File: src/rtl/dice_pkg.sv
// Shared definitions for the dice-roll engine arbiter: die codes, FSM states, result width.
package dice_pkg;

    localparam int RESULT_W = 32;

    localparam logic [RESULT_W-1:0] DIE_D4        = 0;
    localparam logic [RESULT_W-1:0] DIE_D6        = 1;
    localparam logic [RESULT_W-1:0] DIE_D8        = 2;
    localparam logic [RESULT_W-1:0] DIE_D10       = 3;
    localparam logic [RESULT_W-1:0] DIE_D12       = 4;
    localparam logic [RESULT_W-1:0] DIE_D20       = 5;
    localparam logic [RESULT_W-1:0] DIE_D100      = 6;
    localparam logic [RESULT_W-1:0] DIE_MAX_VALID = 6;

    typedef enum logic [1:0] {
        ST_IDLE,
        ST_ISSUE,
        ST_WAIT,
        ST_RESP
    } arb_state_t;

    // Only codes the engine knows how to roll; anything else is answered locally with an error.
    function automatic logic die_code_valid(input logic [RESULT_W-1:0] code);
        case (code)
            DIE_D4, DIE_D6, DIE_D8, DIE_D10, DIE_D12, DIE_D20, DIE_D100: return 1'b1;
            default: return 1'b0;
        endcase
    endfunction

endpackage

File: src/rtl/rr_arbiter.sv
// Combinational round-robin arbiter: one-hot grant to the first request at or above ptr, wrapping.
// Holds no state so any shared resource can pair it with its own pointer register.
module rr_arbiter #(
    parameter int N     = 4,
    parameter int PTR_W = (N > 1) ? $clog2(N) : 1
) (
    input  logic [N-1:0]     req,
    input  logic [PTR_W-1:0] ptr,
    output logic [N-1:0]     grant,
    output logic             any_req
);

    logic [PTR_W-1:0] idx;
    logic             found;

    always_comb begin
        grant = '0;
        found = 1'b0;
        idx   = '0;
        for (int i = 0; i < N; i++) begin
            idx = PTR_W'((int'(ptr) + i) % N);
            if (!found && req[idx]) begin
                grant[idx] = 1'b1;
                found      = 1'b1;
            end
        end
    end

    assign any_req = |req;

endmodule

File: src/rtl/dice_roll_arbiter.sv
// Round-robin sequencer sharing one dice-roll instruction engine among NUM_REQ requesters.
// Define DICE_ARB_TIMEOUT_EN to abort a stalled roll after TIMEOUT_CYCLES in WAIT with rsp_err.
module dice_roll_arbiter
    import dice_pkg::*;
#(
    parameter int NUM_REQ        = 4,
    parameter int DIE_W          = 4,
    parameter int TIMEOUT_CYCLES = 64
) (
    input  logic                     clk,
    input  logic                     reset,
    input  logic [NUM_REQ-1:0]       req,
    input  logic [NUM_REQ*DIE_W-1:0] die_sel,
    output logic [NUM_REQ-1:0]       ack,
    output logic [NUM_REQ-1:0]       rsp_valid,
    output logic [RESULT_W-1:0]      rsp_data,
    output logic                     rsp_err,
    output logic                     busy,
    output logic                     rng_clk_en,
    output logic                     rng_start,
    output logic [RESULT_W-1:0]      rng_dataa,
    output logic [RESULT_W-1:0]      rng_datab,
    input  logic [RESULT_W-1:0]      rng_result,
    input  logic                     rng_done
);

    localparam int PTR_W = (NUM_REQ > 1) ? $clog2(NUM_REQ) : 1;

    if (NUM_REQ < 2 || NUM_REQ > 8) begin : g_bad_num_req
        $error("dice_roll_arbiter: NUM_REQ must be in 2..8");
    end
    if (DIE_W < $clog2(DIE_MAX_VALID + 1) || DIE_W > RESULT_W) begin : g_bad_die_w
        $error("dice_roll_arbiter: DIE_W cannot hold every valid die code");
    end
    if (TIMEOUT_CYCLES < 1) begin : g_bad_timeout
        $error("dice_roll_arbiter: TIMEOUT_CYCLES must be at least 1");
    end

    arb_state_t          state_q;
    arb_state_t          state_d;
    logic [PTR_W-1:0]    ptr_q;
    logic [PTR_W-1:0]    owner_q;
    logic [PTR_W-1:0]    grant_idx;
    logic [NUM_REQ-1:0]  grant;
    logic                any_req;
    logic [DIE_W-1:0]    sel_code;
    logic                code_ok;
    logic [RESULT_W-1:0] result_q;
    logic                err_q;
    logic                timeout_hit;

    rr_arbiter #(
        .N     (NUM_REQ),
        .PTR_W (PTR_W)
    ) u_rr (
        .req     (req),
        .ptr     (ptr_q),
        .grant   (grant),
        .any_req (any_req)
    );

    always_comb begin
        grant_idx = '0;
        sel_code  = '0;
        for (int i = 0; i < NUM_REQ; i++) begin
            if (grant[i]) begin
                grant_idx = PTR_W'(i);
                sel_code  = die_sel[i*DIE_W +: DIE_W];
            end
        end
    end

    assign code_ok = die_code_valid(RESULT_W'(sel_code));

`ifdef DICE_ARB_TIMEOUT_EN
    localparam int TMO_W = $clog2(TIMEOUT_CYCLES + 1);

    logic [TMO_W-1:0] wait_cnt;

    // Counts cycles spent in WAIT; cleared whenever the FSM is anywhere else.
    always_ff @(posedge clk) begin
        if (reset || state_q != ST_WAIT) begin
            wait_cnt <= '0;
        end else begin
            wait_cnt <= wait_cnt + 1'b1;
        end
    end

    assign timeout_hit = (state_q == ST_WAIT) && (wait_cnt == TMO_W'(TIMEOUT_CYCLES - 1));
`else
    assign timeout_hit = 1'b0;
`endif

    always_comb begin
        state_d = state_q;
        case (state_q)
            ST_IDLE: begin
                if (any_req) begin
                    state_d = code_ok ? ST_ISSUE : ST_RESP;
                end
            end
            ST_ISSUE: state_d = rng_done ? ST_RESP : ST_WAIT;
            ST_WAIT: begin
                if (rng_done || timeout_hit) begin
                    state_d = ST_RESP;
                end
            end
            ST_RESP: state_d = ST_IDLE;
            default: state_d = ST_IDLE;
        endcase
    end

    // All handshake outputs are registered: pulses default low and are raised for one cycle.
    always_ff @(posedge clk) begin
        if (reset) begin
            state_q   <= ST_IDLE;
            ptr_q     <= '0;
            owner_q   <= '0;
            result_q  <= '0;
            err_q     <= 1'b0;
            ack       <= '0;
            rsp_valid <= '0;
            rsp_data  <= '0;
            rsp_err   <= 1'b0;
            busy      <= 1'b0;
            rng_start <= 1'b0;
            rng_dataa <= '0;
        end else begin
            state_q   <= state_d;
            busy      <= (state_d != ST_IDLE);
            ack       <= '0;
            rsp_valid <= '0;
            rsp_err   <= 1'b0;
            rng_start <= 1'b0;
            case (state_q)
                ST_IDLE: begin
                    if (any_req) begin
                        ack     <= grant;
                        owner_q <= grant_idx;
                        if (code_ok) begin
                            rng_start <= 1'b1;
                            rng_dataa <= RESULT_W'(sel_code);
                            err_q     <= 1'b0;
                        end else begin
                            err_q    <= 1'b1;
                            result_q <= '0;
                        end
                    end
                end
                ST_ISSUE: begin
                    if (rng_done) begin
                        result_q <= rng_result;
                    end
                end
                ST_WAIT: begin
                    if (rng_done) begin
                        result_q <= rng_result;
                    end else if (timeout_hit) begin
                        result_q <= '0;
                        err_q    <= 1'b1;
                    end
                end
                ST_RESP: begin
                    rsp_valid[owner_q] <= 1'b1;
                    rsp_data           <= result_q;
                    rsp_err            <= err_q;
                    ptr_q              <= (owner_q == PTR_W'(NUM_REQ - 1)) ? '0 : owner_q + 1'b1;
                end
                default: ;
            endcase
        end
    end

    assign rng_clk_en = 1'b1;
    assign rng_datab  = '0;

endmodule

File: config.mk
export PLATFORM = asap7
export DESIGN_NAME = dice_roll_arbiter
export DESIGN_NICKNAME = d
export VERILOG_FILES = /design/src/rtl/dice_pkg.sv /design/src/rtl/rr_arbiter.sv /design/src/rtl/dice_roll_arbiter.sv
export SDC_FILE = /design/constraint.sdc
export NUM_CORES = 1
export LEC_CHECK = 0
export BUFFER_PORTS_ARGS = -buffer_cell BUFx2_ASAP7_75t_R
export CAP_MARGIN = 25
export CORE_AREA = 1 1 11.3 14.1
export CORNER = BC
export CTS_CLUSTER_DIAMETER = 5
export DETAILED_ROUTE_END_ITERATION = 10
export DIE_AREA = 0 0 12.3 15.1
export PLACE_DENSITY_LB_ADDON = 0.1
export SETUP_SLACK_MARGIN = 50.0
export SYNTH_ARGS = -nofsm -noshare
export SYNTH_HDL_FRONTEND = slang
export SYNTH_SLANG_ARGS = --single-unit
File: constraint.sdc
# times in ps, capacitances in fF
create_clock -name clk -period 250 [get_ports clk]
set_clock_uncertainty 20 [all_clocks]
set_input_delay 12.5 -clock clk [delete_from_list [all_inputs] [get_ports clk]]
set_output_delay 12.5 -clock clk [all_outputs]
set_load 2 [all_outputs]
File: asap7_excerpts/config.mk
# From asap7/config.mk (excerpt)
# The design's config.mk overrides what is set with ?=.
export DONT_USE_CELLS          = *x1p*_ASAP7* *xp*_ASAP7*
export DONT_USE_CELLS          += SDF* ICG*
export IO_PLACER_H             ?= M4
export IO_PLACER_V             ?= M5
export PLACE_DENSITY ?= 0.60
export MIN_ROUTING_LAYER       ?= M2
export MIN_CLK_ROUTING_LAYER   ?= M4
export MAX_ROUTING_LAYER       ?= M7
File: asap7_excerpts/tech.lef
# From asap7/lef/asap7_tech_1x_201209.lef (excerpt)
LAYER M2
  TYPE ROUTING ;
  DIRECTION HORIZONTAL ;
  WIDTH 0.018 ;
  PITCH 0.045 0.036 ;
END M2
LAYER M3
  TYPE ROUTING ;
  DIRECTION VERTICAL ;
  PITCH 0.036 ;
  WIDTH 0.018 ;
END M3
LAYER M4
  TYPE ROUTING ;
  DIRECTION HORIZONTAL ;
  PITCH 0.048 ;
  WIDTH 0.024 ;
END M4
LAYER M5
  TYPE ROUTING ;
  DIRECTION VERTICAL ;
  PITCH 0.048 ;
  WIDTH 0.024 ;
END M5
LAYER M6
  TYPE ROUTING ;
  DIRECTION HORIZONTAL ;
  PITCH 0.064 ;
  WIDTH 0.032 ;
END M6
LAYER M7
  TYPE ROUTING ;
  DIRECTION VERTICAL ;
  PITCH 0.064 ;
  WIDTH 0.032 ;
  TYPE ROUTING ;
  DIRECTION VERTICAL ;
END M7
# From asap7/lef/asap7sc7p5t_28_R_1x_220121a.lef (excerpt)
SITE asap7sc7p5t
  CLASS CORE ;
  SIZE 0.054 BY 0.270 ;
END asap7sc7p5t
File: asap7_excerpts/setRC.tcl
# From asap7/setRC.tcl (excerpt)
# kohm/um and fF/um, for estimates until the routed wires are extracted.
set_layer_rc -layer M2 -resistance 4.62311E-02 -capacitance 1.84542E-01
set_layer_rc -layer M3 -resistance 3.63251E-02 -capacitance 1.53955E-01
set_layer_rc -layer M4 -resistance 2.03083E-02 -capacitance 1.89434E-01
set_layer_rc -layer M5 -resistance 1.93005E-02 -capacitance 1.71593E-01
set_layer_rc -layer M6 -resistance 1.18619E-02 -capacitance 1.76146E-01
set_layer_rc -layer M7 -resistance 1.25311E-02 -capacitance 1.47030E-01
set_wire_rc -signal -resistance 3.23151E-02 -capacitance 1.73323E-01
set_wire_rc -clock -resistance 5.13971E-02 -capacitance 1.44549E-01
File: asap7_excerpts/cells.lib
/* Excerpt of the cell library that the flow read, with its values unchanged. It holds, for a
   selection of cell families, the type with the most instances after synthesis of the first run.
   Some cells of the worst setup path after synthesis of the first run are included. Some of that
   path's arcs have their delay table, with only the index points near the path's slews and loads.
   Where several tables fit an arc's edges, the slowest sets its delay; tables that set no delay on
   this path are left out. Units and nominal conditions, the same in each file, are given once.
   Everything else is left out. */
/* asap7/lib/NLDM/asap7sc7p5t_AO_RVT_FF_nldm_211120.lib.gz */
library (asap7sc7p5t_AO_RVT_FF_nldm_211120) {
  delay_model : table_lookup;
  capacitive_load_unit (1,ff);
  leakage_power_unit : "1pW";
  time_unit : "1ps";
  voltage_unit : "1V";
  input_threshold_pct_fall : 50;
  input_threshold_pct_rise : 50;
  nom_temperature : 0;
  nom_voltage : 0.77;
  output_threshold_pct_fall : 50;
  output_threshold_pct_rise : 50;
  slew_lower_threshold_pct_fall : 10;
  slew_lower_threshold_pct_rise : 10;
  slew_upper_threshold_pct_fall : 90;
  slew_upper_threshold_pct_rise : 90;
  operating_conditions (PVT_0P77V_0C) {
    process : 1;
    temperature : 0;
    voltage : 0.77;
  }
  lu_table_template (delay_template_7x7_x1) {
    variable_1 : input_net_transition;
    variable_2 : total_output_net_capacitance;
  }
  cell (AOI21x1_ASAP7_75t_R) {
    area : 0.11664;
    pin (Y) {
      direction : output;
      function : "(!A1 * !B) + (!A2 * !B)";
      timing () {
        related_pin : "B";
        timing_sense : negative_unate;
        timing_type : combinational;
        when : "(A1 * !A2)";
        cell_rise (delay_template_7x7_x1) {
          index_1 ("5, 10, 20");
          index_2 ("1.44, 2.88, 5.76");
          values ( \
            "9.47029, 13.229, 20.5693", \
            "10.9626, 14.6989, 22.0752", \
            "13.8547, 17.8818, 25.2913" \
          );
        }
      }
    }
    pin (A1) {
      direction : input;
      capacitance : 1.23979;
      rise_capacitance : 1.22328;
      fall_capacitance : 1.23979;
    }
    pin (A2) {
      direction : input;
      capacitance : 1.08977;
      rise_capacitance : 1.08884;
      fall_capacitance : 1.08977;
    }
    pin (B) {
      direction : input;
      capacitance : 1.24162;
      rise_capacitance : 1.24162;
      fall_capacitance : 1.23913;
    }
  }
}
/* asap7/lib/NLDM/asap7sc7p5t_INVBUF_RVT_FF_nldm_220122.lib.gz */
library (asap7sc7p5t_INVBUF_RVT_FF_nldm_211120) {
  lu_table_template (delay_template_7x7_x1) {
    variable_1 : input_net_transition;
    variable_2 : total_output_net_capacitance;
  }
  cell (BUFx2_ASAP7_75t_R) {
    area : 0.0729;
    leakage_power () {
      value : 86.9786;
    }
    pin (Y) {
      direction : output;
      function : "A";
    }
    pin (A) {
      direction : input;
      capacitance : 0.577042;
      rise_capacitance : 0.577042;
      fall_capacitance : 0.576706;
    }
  }
  cell (BUFx3_ASAP7_75t_R) {
    area : 0.08748;
    pin (Y) {
      direction : output;
      function : "A";
      timing () {
        related_pin : "A";
        timing_sense : positive_unate;
        timing_type : combinational;
        cell_rise (delay_template_7x7_x1) {
          index_1 ("20, 40");
          index_2 ("2.88, 5.76, 11.52, 23.04");
          values ( \
            "17.495, 20.3944, 25.6585, 35.9459", \
            "21.1285, 24.0605, 29.4169, 39.6587" \
          );
        }
      }
    }
    pin (A) {
      direction : input;
      capacitance : 0.693513;
      rise_capacitance : 0.693366;
      fall_capacitance : 0.693513;
    }
  }
  cell (INVx1_ASAP7_75t_R) {
    area : 0.04374;
    leakage_power () {
      value : 32.6162;
    }
    pin (Y) {
      direction : output;
      function : "!A";
      timing () {
        related_pin : "A";
        timing_sense : negative_unate;
        timing_type : combinational;
        cell_fall (delay_template_7x7_x1) {
          index_1 ("20, 40, 80");
          index_2 ("2.88, 5.76");
          values ( \
            "14.3589, 21.2492", \
            "18.6943, 27.2499", \
            "24.021, 35.6269" \
          );
        }
      }
    }
    pin (A) {
      direction : input;
      capacitance : 0.683716;
      rise_capacitance : 0.683678;
      fall_capacitance : 0.683716;
    }
  }
}
/* asap7/lib/NLDM/asap7sc7p5t_OA_RVT_FF_nldm_211120.lib.gz */
library (asap7sc7p5t_OA_RVT_FF_nldm_211120) {
  cell (OA211x2_ASAP7_75t_R) {
    area : 0.11664;
    leakage_power () {
      value : 109.87;
    }
    pin (Y) {
      direction : output;
      function : "(A1 * B * C) + (A2 * B * C)";
    }
    pin (A1) {
      direction : input;
      capacitance : 0.541166;
      rise_capacitance : 0.536639;
      fall_capacitance : 0.541166;
    }
    pin (A2) {
      direction : input;
      capacitance : 0.570419;
      rise_capacitance : 0.570067;
      fall_capacitance : 0.570419;
    }
    pin (B) {
      direction : input;
      capacitance : 0.437017;
      rise_capacitance : 0.437017;
      fall_capacitance : 0.430291;
    }
    pin (C) {
      direction : input;
      capacitance : 0.447261;
      rise_capacitance : 0.447261;
      fall_capacitance : 0.439142;
    }
  }
}
/* asap7/lib/NLDM/asap7sc7p5t_SIMPLE_RVT_FF_nldm_211120.lib.gz */
library (asap7sc7p5t_SIMPLE_RVT_FF_nldm_250407) {
  lu_table_template (delay_template_7x7) {
    variable_1 : input_net_transition;
    variable_2 : total_output_net_capacitance;
  }
  cell (AND2x2_ASAP7_75t_R) {
    area : 0.08748;
    pin (Y) {
      direction : output;
      function : "(A * B)";
      timing () {
        related_pin : "B";
        timing_sense : positive_unate;
        timing_type : combinational;
        cell_fall (delay_template_7x7) {
          index_1 ("10, 20");
          index_2 ("1.44, 2.88, 5.76");
          values ( \
            "15.5715, 17.8149, 21.6388", \
            "18.7696, 20.9977, 24.8384" \
          );
        }
      }
    }
    pin (A) {
      direction : input;
      capacitance : 0.565527;
      rise_capacitance : 0.565527;
      fall_capacitance : 0.554236;
    }
    pin (B) {
      direction : input;
      capacitance : 0.577011;
      rise_capacitance : 0.576139;
      fall_capacitance : 0.577011;
    }
  }
  cell (NOR2x1_ASAP7_75t_R) {
    area : 0.08748;
    cell_leakage_power : 45.8729;
    leakage_power () {
      value : 45.8729;
    }
    pin (Y) {
      direction : output;
      function : "(!A * !B)";
    }
    pin (A) {
      direction : input;
      capacitance : 1.08944;
      rise_capacitance : 1.05275;
      fall_capacitance : 1.08944;
    }
    pin (B) {
      direction : input;
      capacitance : 1.10419;
      rise_capacitance : 1.10419;
      fall_capacitance : 1.10223;
    }
  }
  cell (OR4x1_ASAP7_75t_R) {
    area : 0.10206;
    pin (Y) {
      direction : output;
      function : "(A) + (B) + (C) + (D)";
      timing () {
        related_pin : "C";
        timing_sense : positive_unate;
        timing_type : combinational;
        cell_fall (delay_template_7x7) {
          index_1 ("5, 10");
          index_2 ("0.72, 1.44, 2.88");
          values ( \
            "25.011, 27.8934, 32.5978", \
            "25.9044, 28.7735, 33.4832" \
          );
        }
      }
    }
    pin (A) {
      direction : input;
      capacitance : 0.65693;
      rise_capacitance : 0.65693;
      fall_capacitance : 0.65538;
    }
    pin (B) {
      direction : input;
      capacitance : 0.613645;
      rise_capacitance : 0.602144;
      fall_capacitance : 0.613645;
    }
    pin (C) {
      direction : input;
      capacitance : 0.612334;
      rise_capacitance : 0.599666;
      fall_capacitance : 0.612334;
    }
    pin (D) {
      direction : input;
      capacitance : 0.630443;
      rise_capacitance : 0.61667;
      fall_capacitance : 0.630443;
    }
  }
}
/* asap7/lib/NLDM/asap7sc7p5t_SEQ_RVT_FF_nldm_220123.lib */
library (asap7sc7p5t_SEQ_RVT_FF_nldm_220123) {
  lu_table_template (delay_template_7x7) {
    variable_1 : input_net_transition;
    variable_2 : total_output_net_capacitance;
  }
  cell (DFFHQNx1_ASAP7_75t_R) {
    area : 0.2916;
    leakage_power () {
      value : 150.698;
    }
    pin (QN) {
      direction : output;
      function : "IQN";
      timing () {
        related_pin : "CLK";
        timing_sense : non_unate;
        timing_type : rising_edge;
        cell_rise (delay_template_7x7) {
          index_1 ("5, 10");
          index_2 ("2.88, 5.76, 11.52");
          values ( \
            "42.5329, 51.6495, 67.6078", \
            "44.0722, 53.2093, 69.1807" \
          );
        }
      }
    }
    pin (CLK) {
      direction : input;
      capacitance : 0.52201;
      rise_capacitance : 0.517449;
      fall_capacitance : 0.52201;
    }
    pin (D) {
      direction : input;
      capacitance : 0.62135;
      rise_capacitance : 0.62135;
      fall_capacitance : 0.619256;
    }
    ff (IQN,IQNN) {
      clocked_on : "CLK";
      next_state : "!D";
    }
  }
}
# The excerpt's cells in the synthesized netlist of the first run
synth_cells_by_type:
  columns: ["cell_type", "count", "total_area_um2"]
  rows:
  - ["DFFHQNx1", 86, 25.078]
  - ["BUFx2", 84, 6.124]
  - ["INVx1", 55, 2.406]
  - ["OA211x2", 50, 5.832]
  - ["NOR2x1", 40, 3.499]
  - ["AND2x2", 9, 0.787]
  - ["BUFx3", 6, 0.525]
  - ["AOI21x1", 4, 0.467]
  - ["OR4x1", 4, 0.408]
  - ["types not in the excerpt (21)", 149, 14.420]
  - ["all cells", 487, 59.545]

# Cell delays on the worst setup path before layout of the first run
# No wires, ideal clock.
synth_launch:
  path_kind: "register to register"
  launch_clk_at_ps: 0.0
synth_arcs:
  columns: ["cell_type", "arc", "edges", "in_slew_ps", "load_cap_fF", "arc_delay_ps"]
  rows:
  - ["DFFHQNx1", "CLK to QN", "rise to rise", 0.0, 5.01, 47.7]
  - ["INVx1", "A to Y", "rise to fall", 37.8, 4.48, 22.9]
  - ["OA211x2", "A1 to Y", "fall to fall", 29.4, 4.16, 32.3]
  - ["AND2x2", "B to Y", "fall to fall", 18.0, 1.13, 17.6]
  - ["OR4x1", "C to Y", "fall to fall", 6.6, 1.21, 27.2]
  - ["AO21x2", "A2 to Y", "fall to fall", 12.5, 4.55, 23.7]
  - ["AOI21x1", "B to Y", "fall to rise", 16.0, 3.32, 17.7]
  - ["BUFx3", "A to Y", "rise to rise", 26.5, 6.20, 22.0]
  - ["AO21x2", "A1 to Y", "rise to rise", 15.9, 0.62, 15.5]
synth_path_end:
  t_arrival_ps: 226.7
  required_ps: 215.0
  path_slack_ps: -11.7

==> results.json, run 1 <==
{
  "num_vias": 4790,
  "grt_overflow": 0,
  "cts_made_buffers": 9,
  "rsz0062_at_grt": "yes",
  "path_clk_slew_ps": 20,
  "initial_utilization_pct": 44.8,
  "yosysWarnings": 1,
  "synth_area_um2": 59.5,
  "final.setup.worst_slack_ps": -0.895,
  "setup_violations": 7,
  "vdd_drop_max_mv": 8.56,
  "finalCriticalPeriod_ps": 251,
  "diodes": 0,
  "final_common_cell": "BUFx2",
  "violations": "negative setup slack",
  "synth_largest_area_cell": "DFFHQNx1",
  "drive_gt1_share_pct": 49.7,
  "nFillCells": 777,
  "nets": 785,
  "worstPathRequired_ps": 270,
  "detailed_place_hpwl_um": 884,
  "clock_latency_ps": 48,
  "drt_first_pass_iters": 3,
  "grt_pass1_vias": 4905,
  "pwr_density_cell_nw_per_um2": 25300,
  "viasPerCell": 5.76,
  "rows": 48,
  "wirelength_um": 1320,
  "crit_type": "reg -> reg",
  "period_share_pct": 100,
  "fmax_mhz": 3990,
  "root_buffer": "BUFx4",
  "max_slew_margin_pct": 61.6,
  "maxSlewViolCount": 0,
  "synth-seq-cells": 86,
  "multi_input_area_um2": 25.3,
  "track_usage_pct": 8.67,
  "drt_iter0_drc": 111,
  "p_leak_uw": 0.0504,
  "end_kind": "register",
  "seq_area_um2": 25.1,
  "worstSetupStartpointType": "register",
  "grt_max_degree": 80,
  "synthTopCellsByArea": "DFFHQNx1 42%, BUFx2 10%, OA211x2 9.8%",
  "dieArea_um2": 186,
  "wire_per_inst_um": 1.59,
  "htree_levels": 3,
  "drc_errors": 0,
  "globalplace.congestion": 0.513,
  "cp.arrival_ps": 271,
  "hold_viol": 0,
  "most-common-layout-cells": "239 x BUFx2, 85 x DFFHQNx1, 60 x TIELOx1",
  "drv_cap": 0,
  "die_w_um": 12.3,
  "fin_cells": 831,
  "seq_area_frac_synth_pct": 42.1,
  "cts_tree": "built",
  "final_antenna_net_count": 0,
  "coreArea_um2": 133,
  "dp_cells": 672,
  "hold_path.class": "in -> reg",
  "clk_path_buf_depth": 2,
  "cts.sinks": 86,
  "syn_inst": 487,
  "outcome": "complete, but fails checks",
  "avgSynthCellArea_um2": 0.122,
  "grt_pass1_wl_um": 2120,
  "netlist-cell-type-count": 30,
  "portBuffers": 101,
  "area_growth_pct": 35.5,
  "worst-path-max-fanout": 19,
  "die_h_um": 15.1,
  "pre_cts_ws_ps": -1.55,
  "worst_pin_slew_ps": 123,
  "io_pins": 163,
  "synth_top_area_share_pct": 42.1
}
==> cell usage after synthesis <==
master,count
OA21x2,4
AO21x2,3
BUFx3,6
AO22x1,1
BUFx6f,3
AND2x2,9
AND4x1,30
AO31x2,1
AND4x2,6
OR2x4,2
AOI21x1,4
XOR2x2,1
AND3x1,10
OR3x4,1
TIEHIx1,1
DFFHQNx1,86
NOR2x1,40
TIELOx1,1
OAI21x1,2
OA211x2,50
OR4x1,4
AO21x1,39
OR3x1,3
OR5x1,1
NAND2x1,37
XNOR2x2,1
INVx1,55
BUFx2,84
OA22x2,1
OR2x2,1
==> stage by stage <==
| stage | util, % | area (um^2) | total power [uW] | hold slack [ps] | TNS (ps) |
|---|---|---|---|---|---|
| after detailed placement | 50.8 | 67.6 | 1590 | 16.1 | -18.5 |
| after floorplan | - | 62.2 | 1440 | 3.88 | 0 |
| final | 60.7 | 80.7 | 2050 | 1.97 | -3.33 |
| after CTS | 60.3 | 80.2 | 2050 | 0.0512 | 0 |
| after global routing | 60.7 | 80.7 | 2110 | 0.250 | -160 |
| after global placement | 50.8 | 67.6 | 1580 | 15.9 | 0 |
==> routing by layer <==
layer	wire length [um]	GRT usage, %
M5	82	3.66
M2	466	16.5
M3	650	18.5
M4	119	3.46
M6	0	0
M7	0	0
==> registers in the layout, indices dropped and copies added (netlist names) <==
signal and count:
result_q 32, rsp_data 32, ack 4, rng_dataa 4, rsp_valid 4, owner_q 2, ptr_q 2, state_q 2
busy 1, err_q 1, rng_start 1, rsp_err 1
==> timing repair <==
| action | in CTS | in global routing |
|---|---|---|
| setup buffers | 4 | 0 |
| resized for setup | 1 | 3 |
| gates cloned | 1 | 0 |
| hold endpoints to repair | 40 | 4 |
| pin swaps | 4 | 1 |
| endpoints found under the setup margin | 39 | 40 |
| hold buffers | 134 | 4 |
==> logic make-up after synthesis <==
kind of cell,share of synthesized area [%]
other cells,0.147
simple gates,22.5
compound gates,18.8
xor+xnor,0.539
buf+inv,15.9
flops,42.1
==> power by group <==
group,leakage (uW),switching (uW),internal (uW)
logic,0.0344,416,409
clock network,0.00192,186,218
registers,0.0141,78.5,737
total,0.0504,681,1360
==> final timing paths <==
path,start,slack (ps),endpoint,depth (start not counted)
worst max-delay path,ptr_q[1],-0.9,result_q[28],9
worst min-delay path,rng_result[13],2,result_q[13],6
worst max register to register,ptr_q[1],-0.9,result_q[28],9
worst min register to register,err_q,21,rsp_err,2
==> critical path, cell delays in order (launching register included) <==
cell,delay [ps]
DFFHQNx1,41
BUFx6f,17
OAI21x1,8
OA211x2,34
AND2x4,18
OR4x1,25
AO21x2,23
AOI21x1,16
BUFx6f,21
AO21x1,15
==> layout make-up <==
cell class	count	share of cell area (%)
repair buffers	265	25.0
tie cells	61	3.31
clock buffers	14	2.55
well taps	96	3.47
flip-flops and latches	86	31.1
clock inverters	2	0.235
inverters	55	3.02
multi-input cells	252	31.3
(Power assumes the default switching activity.)
==> run 2, diff against run 1 <==
--- a/config.mk
+++ b/config.mk
@@ -7,11 +7,11 @@
 export LEC_CHECK = 0
 export BUFFER_PORTS_ARGS = -buffer_cell BUFx2_ASAP7_75t_R
 export CAP_MARGIN = 25
-export CORE_AREA = 1 1 11.3 14.1
+export CORE_AREA = 1 1 10.8 13.4
 export CORNER = BC
 export CTS_CLUSTER_DIAMETER = 5
 export DETAILED_ROUTE_END_ITERATION = 10
-export DIE_AREA = 0 0 12.3 15.1
+export DIE_AREA = 0 0 11.8 14.4
 export PLACE_DENSITY_LB_ADDON = 0.1
 export SETUP_SLACK_MARGIN = 50.0
 export SYNTH_ARGS = -nofsm -noshare
==> constraint.sdc (replaced) <==
# times in ps, capacitances in fF
create_clock -name clk -period 260 [get_ports clk]
set_clock_uncertainty 20 [all_clocks]
set_input_delay 13 -clock clk [delete_from_list [all_inputs] [get_ports clk]]
set_output_delay 13 -clock clk [all_outputs]
set_load 2 [all_outputs]
==> run 2 against run 1 <==
The flow now finishes without violations; total power decreased by 7.0%; highest routed layer unchanged; clock power is 9.4% lower; sequential share of layout area increased by 0.93 points; flip-flop and latch count is the same; non-clock buffer count shrank 19; cell area fell by 2.9%; largest power group is now sequential cells; combinational power fell by 9.2%.
==> results.json, run 2 (synthesis gave the netlist of run 1 again) <==
{
  "grt_overflow": 0,
  "path_cells": "OAI21x1, OA211x2, AND2x2, OR4x1, AO21x2, AOI21x1, BUFx6f, AO21x2",
  "grt_pass1_wl_um": 2050,
  "die_w_um": 11.8,
  "diodes": 0,
  "area_growth_pct": 31.7,
  "globalplace.congestion": 0.527,
  "r2r_end": "result_q[5]",
  "drc_errors": 0,
  "end_kind": "register",
  "period_share_pct": 97.0,
  "wire_per_inst_um": 1.55,
  "fin_cells": 805,
  "rr_worst_depth": 8,
  "clk_path_buf_depth": 2,
  "path_clk_slew_ps": 20,
  "largest_registers": "result_q (32), rsp_data (32)",
  "worst-path-max-fanout": 17,
  "critPathMaxStageDelay_ps": 58,
  "finalCriticalPeriod_ps": 252,
  "rows": 45,
  "min-delay-start": "rng_result[11]",
  "p_total_uw": 1900,
  "track_usage_pct": 9.13,
  "outcome": "completed",
  "cp-startpoint": "ptr_q[1]",
  "nets": 765,
  "slowest_stage": "DFFHQNx2",
  "hold_path.class": "in -> reg",
  "drt_first_pass_iters": 4,
  "pwr_density_cell_nw_per_um2": 24300,
  "nFillCells": 641,
  "coreArea_um2": 119,
  "maxSlewViolCount": 0,
  "fmax_mhz": 3970,
  "die_h_um": 14.4,
  "dieArea_um2": 170,
  "path_delay_family": "compound AO/OA/AOI/OAI gates",
  "worst_pin_slew_ps": 77.5,
  "num_vias": 4709,
  "rrSetupSlack_ps": 8,
  "p_leak_uw": 0.0486,
  "crit_type": "reg -> reg",
  "setup_violations": 0,
  "cp.arrival_ps": 273,
  "worstPathRequired_ps": 280,
  "root_buffer": "BUFx4",
  "critPathCapture": "result_q[5]",
  "max_slew_margin_pct": 75.8,
  "crit_path_frequent_cell": "AO21x2",
  "rsz0062_at_grt": "yes",
  "drt_iter0_drc": 172,
  "vdd_drop_max_mv": 9.07,
  "final_common_cell": "BUFx2",
  "grt_max_degree": 60,
  "wirelength_um": 1250,
  "hold_viol": 0,
  "dp_cells": 659,
  "cts_tree": "built",
  "viasPerCell": 5.85,
  "crit_cells": 8,
  "final_antenna_net_count": 0,
  "htree_levels": 3,
  "reg2reg_from": "ptr_q[1]",
  "seq_area_um2": 25.1,
  "worstSetupStartpointType": "register",
  "grt_pass1_vias": 4684,
  "path_buf_inv": 1,
  "clock_latency_ps": 48,
  "portBuffers": 101,
  "initial_utilization_pct": 50.1,
  "detailed_place_hpwl_um": 862,
  "drive_gt1_share_pct": 48.7,
  "cts.sinks": 86,
  "most-common-layout-cells": "229 x BUFx2, 84 x DFFHQNx1, 60 x TIELOx1",
  "drv_cap": 0,
  "io_pins": 163,
  "cts_made_buffers": 9,
  "multi_input_area_um2": 25.0
}
-- run 2: timing repair --
| action | CTS | global route |
|---|---|---|
| gates cloned | 0 | 0 |
| setup buffers | 2 | 0 |
| endpoints found under the hold margin | 43 | 3 |
| hold buffers | 125 | 3 |
| pin swaps | 4 | 6 |
| gates resized for setup | 2 | 1 |
| setup endpoints to repair | 39 | 39 |
-- run 2: area by class of cell --
class	count	share of cell area, %
Tap cell	90	3.35
Sequential cell	86	32.0
Inverter	55	3.12
Timing Repair Buffer	246	23.6
Clock inverter	3	0.316
Multi-Input combinational cell	251	31.9
Clock buffer	13	2.32
Tie cell	61	3.40
-- run 2: stage by stage --
step | setup slack (ps) | cell area (um^2) | hold WS (ps) | util [%] | TNS [ps]
6_report | 7.88 | 78.4 | 1.54 | 66.0 | 0
5_1_grt | 0.255 | 78.4 | 0.447 | 66.0 | 0
4_1_cts | 7.66 | 78.2 | 0.00858 | 65.8 | 0
3_5_place_dp | -2.94 | 66.7 | 16.7 | 56.2 | -33.6
3_3_place_gp | 0.475 | 66.7 | 16.5 | 56.2 | 0
2_1_floorplan | 11.2 | 62.2 | 4.38 | - | 0
-- run 2: per-layer routing --
layer | wire length (um) | vias up | track usage, %
M2 | 440 | 2349 | 18.1
M6 | 0 | 0 | 0
M4 | 119 | 106 | 3.70
M3 | 618 | 300 | 18.9
M1 | - | 1954 | -
M7 | 0 | - | 0
M5 | 72 | 0 | 3.74
-- run 2: worst min path at each step --
stage / end / slack (ps) / depth (start not counted)
after floorplan: result_q[10] / 4 / 2
after global placement: result_q[30] / 16 / 3
after detailed placement: result_q[28] / 17 / 3
after CTS: result_q[20] / 0.009 / 6
after global routing: result_q[8] / 0.4 / 6
final: result_q[11] / 2 / 6
-- run 2: power breakdown --
group	switching, uW	total (uW)	internal, uW
registers	79.2	788	709
clock network	181	366	185
logic	384	749	364
total	644	1900	1260
-- run 2: worst reg2reg max path, stage delays in order (launching register included) --
cell,delay [ps]
DFFHQNx2,58
OAI21x1,12
OA211x2,34
AND2x2,19
OR4x1,25
AO21x2,23
AOI21x1,16
BUFx6f,21
AO21x2,19
==> run 3, diff against run 2 <==
--- a/config.mk
+++ b/config.mk
@@ -7,11 +7,11 @@
 export LEC_CHECK = 0
 export BUFFER_PORTS_ARGS = -buffer_cell BUFx2_ASAP7_75t_R
 export CAP_MARGIN = 25
-export CORE_AREA = 1 1 10.8 13.4
+export CORE_AREA = 1 1 12.1 15
 export CORNER = BC
 export CTS_CLUSTER_DIAMETER = 5
 export DETAILED_ROUTE_END_ITERATION = 10
-export DIE_AREA = 0 0 11.8 14.4
+export DIE_AREA = 0 0 13.1 16
 export PLACE_DENSITY_LB_ADDON = 0.1
 export SETUP_SLACK_MARGIN = 50.0
 export SYNTH_ARGS = -nofsm -noshare
==> run 3 against run 2 <==
Routed wire length up 6.8%; clock-buffer cell count down 1; die area rose by 23%; flip-flop and latch count stayed put; first-iteration DRC count shrank 49%; hold slack improved by 0.099 ps; clock power is 9.6% lower; setup slack worse by 0.11 ps; critical path type unchanged; largest cell class unchanged.
==> results.json, run 3 (synthesis gave the netlist of run 1 again) <==
{
  "cts.sinks": 86,
  "drv_cap": 0,
  "finalCriticalPeriod_ps": 252,
  "track_usage_pct": 7.81,
  "fin_util_pct": 51.4,
  "final_common_cell": "BUFx2",
  "maxSlewViolCount": 0,
  "portBuffers": 101,
  "detailed_place_hpwl_um": 899,
  "hold_viol": 0,
  "grt_max_degree": 80,
  "globalplace.congestion": 0.516,
  "pwr_density_cell_nw_per_um2": 23800,
  "r2r_end": "result_q[0]",
  "p_int_uw": 1220,
  "cp.arrival_ps": 278,
  "reg2reg_from": "ptr_q[1]",
  "path_clk_slew_ps": 22,
  "worst_pin_slew_ps": 83.4,
  "slowest_stage": "DFFHQNx2",
  "fin_cells": 818,
  "coreArea_um2": 152,
  "root_buffer": "BUFx4",
  "grt_overflow": 0,
  "vdd_drop_max_mv": 8.47,
  "worstPathRequired_ps": 286,
  "viasPerCell": 5.80,
  "largest_registers": "result_q (32), rsp_data (32)",
  "dp_cells": 671,
  "drt_iter0_drc": 87,
  "most-common-layout-cells": "231 x BUFx2, 84 x DFFHQNx1, 60 x TIELOx1",
  "wire_per_inst_um": 1.63,
  "grt_pass1_wl_um": 2140,
  "diodes": 0,
  "dieArea_um2": 210,
  "cts_tree": "built",
  "hold_path.class": "in -> reg",
  "rrSetupSlack_ps": 8,
  "nFillCells": 825,
  "p_leak_uw": 0.0482,
  "die_h_um": 16,
  "grt_pass1_vias": 4689,
  "seqPwrFrac_pct": 42.3,
  "final_antenna_net_count": 0,
  "drt_first_pass_iters": 3,
  "cts_made_buffers": 9,
  "worstHoldEndpoint": "result_q[6]",
  "critPathMaxStageDelay_ps": 58,
  "rows": 51,
  "cp-startpoint": "ptr_q[1]",
  "wirelength_um": 1340,
  "die_w_um": 13.1,
  "drive_gt1_share_pct": 48.7,
  "crit_type": "reg -> reg",
  "rr_worst_depth": 8,
  "area_growth_pct": 31.7,
  "drc_errors": 0,
  "setup_violations": 0,
  "comb_power_share_pct": 40.0,
  "end_kind": "register",
  "holdPathStages": 6,
  "min-delay-start": "rng_result[6]",
  "nets": 766,
  "initial_utilization_pct": 39.1,
  "tns_ps": 0,
  "period_share_pct": 97.0,
  "htree_levels": 3,
  "outcome": "completed",
  "fmax_mhz": 3960,
  "clk_path_buf_depth": 2,
  "worstSetupStartpointType": "register",
  "swShare_pct": 34.7,
  "rsz0062_at_grt": "yes",
  "p_sw_uw": 646,
  "max_slew_margin_pct": 73.9,
  "num_vias": 4741,
  "clock_latency_ps": 48,
  "clkPwrFrac_pct": 17.8,
  "io_pins": 163,
  "worst-path-max-fanout": 15,
  "path_cells": "OA22x2, NOR2x2, OA211x2, OR4x1, AO21x2, BUFx3, AND4x2, AO21x1"
}
-- run 3: worst max path at each step --
stage / endpoint / slack (ps)
floorplan: result_q[5] / 11
global placement: result_q[5] / 1
detailed placement: result_q[5] / -1
CTS: result_q[6] / 10
global route: result_q[21] / 0.8
finish: result_q[0] / 8
-- run 3: stage by stage --
step / setup WS, ps / hold WS, ps / total power, uW / cell area (um^2)
floorplan: 11.2 / 4.38 / 1380 / 62.2
global placement: 1.28 / 16.7 / 1500 / 67.0
detailed placement: -1.18 / 16.6 / 1500 / 67.0
CTS: 9.64 / 0.0936 / 1870 / 78.3
global route: 0.800 / 0.196 / 1930 / 78.4
finish: 7.77 / 1.64 / 1860 / 78.4
-- run 3: final cells by class --
| class | instances | area (um^2) | share of cell area, % |
|---|---|---|---|
| clock buffers | 12 | 1.46 | 1.86 |
| clock inverters | 4 | 0.335 | 0.428 |
| inverters | 55 | 2.45 | 3.12 |
| multi-input cells | 251 | 25.0 | 31.9 |
| flip-flops and latches | 86 | 25.1 | 32.0 |
| well taps | 102 | 2.97 | 3.79 |
| tie cells | 61 | 2.67 | 3.40 |
| repair buffers | 247 | 18.4 | 23.5 |
-- run 3: metal layers --
layer | part of all wire [%] | track usage, % | routed length, um
M2 | 37 | 15.9 | 492
M3 | 47 | 15.5 | 629
M4 | 9.1 | 3.17 | 122
M5 | 6.8 | 3.63 | 91
M6 | 0 | 0 | 0
M7 | 0 | 0 | 0
-- run 3: repair_timing --
item	CTS	global route
hold buffers	127	2
setup endpoints to repair	39	39
endpoints found under the hold margin	41	2
gates resized for setup	3	0
pin swaps	5	6
setup buffers	2	0
-- run 3: power by group through the flow --
stage	Combinational [uW]	Clock (uW)	Sequential (uW)
2_1_floorplan	583	0	799
5_1_grt	783	347	795
4_1_cts	745	335	788
6_report	745	331	788
3_5_place_dp	693	0	809
3_3_place_gp	693	0	810
-- run 3: critical path: cells and delay by family, from the launching register on --
| family | cells | cell delay [ps] |
|---|---|---|
| AOI/OAI and AO/OA | 4 | 87 |
| buffers and inverters | 1 | 23 |
| DFF | 1 | 58 |
| and+or+nand+nor | 3 | 57 |
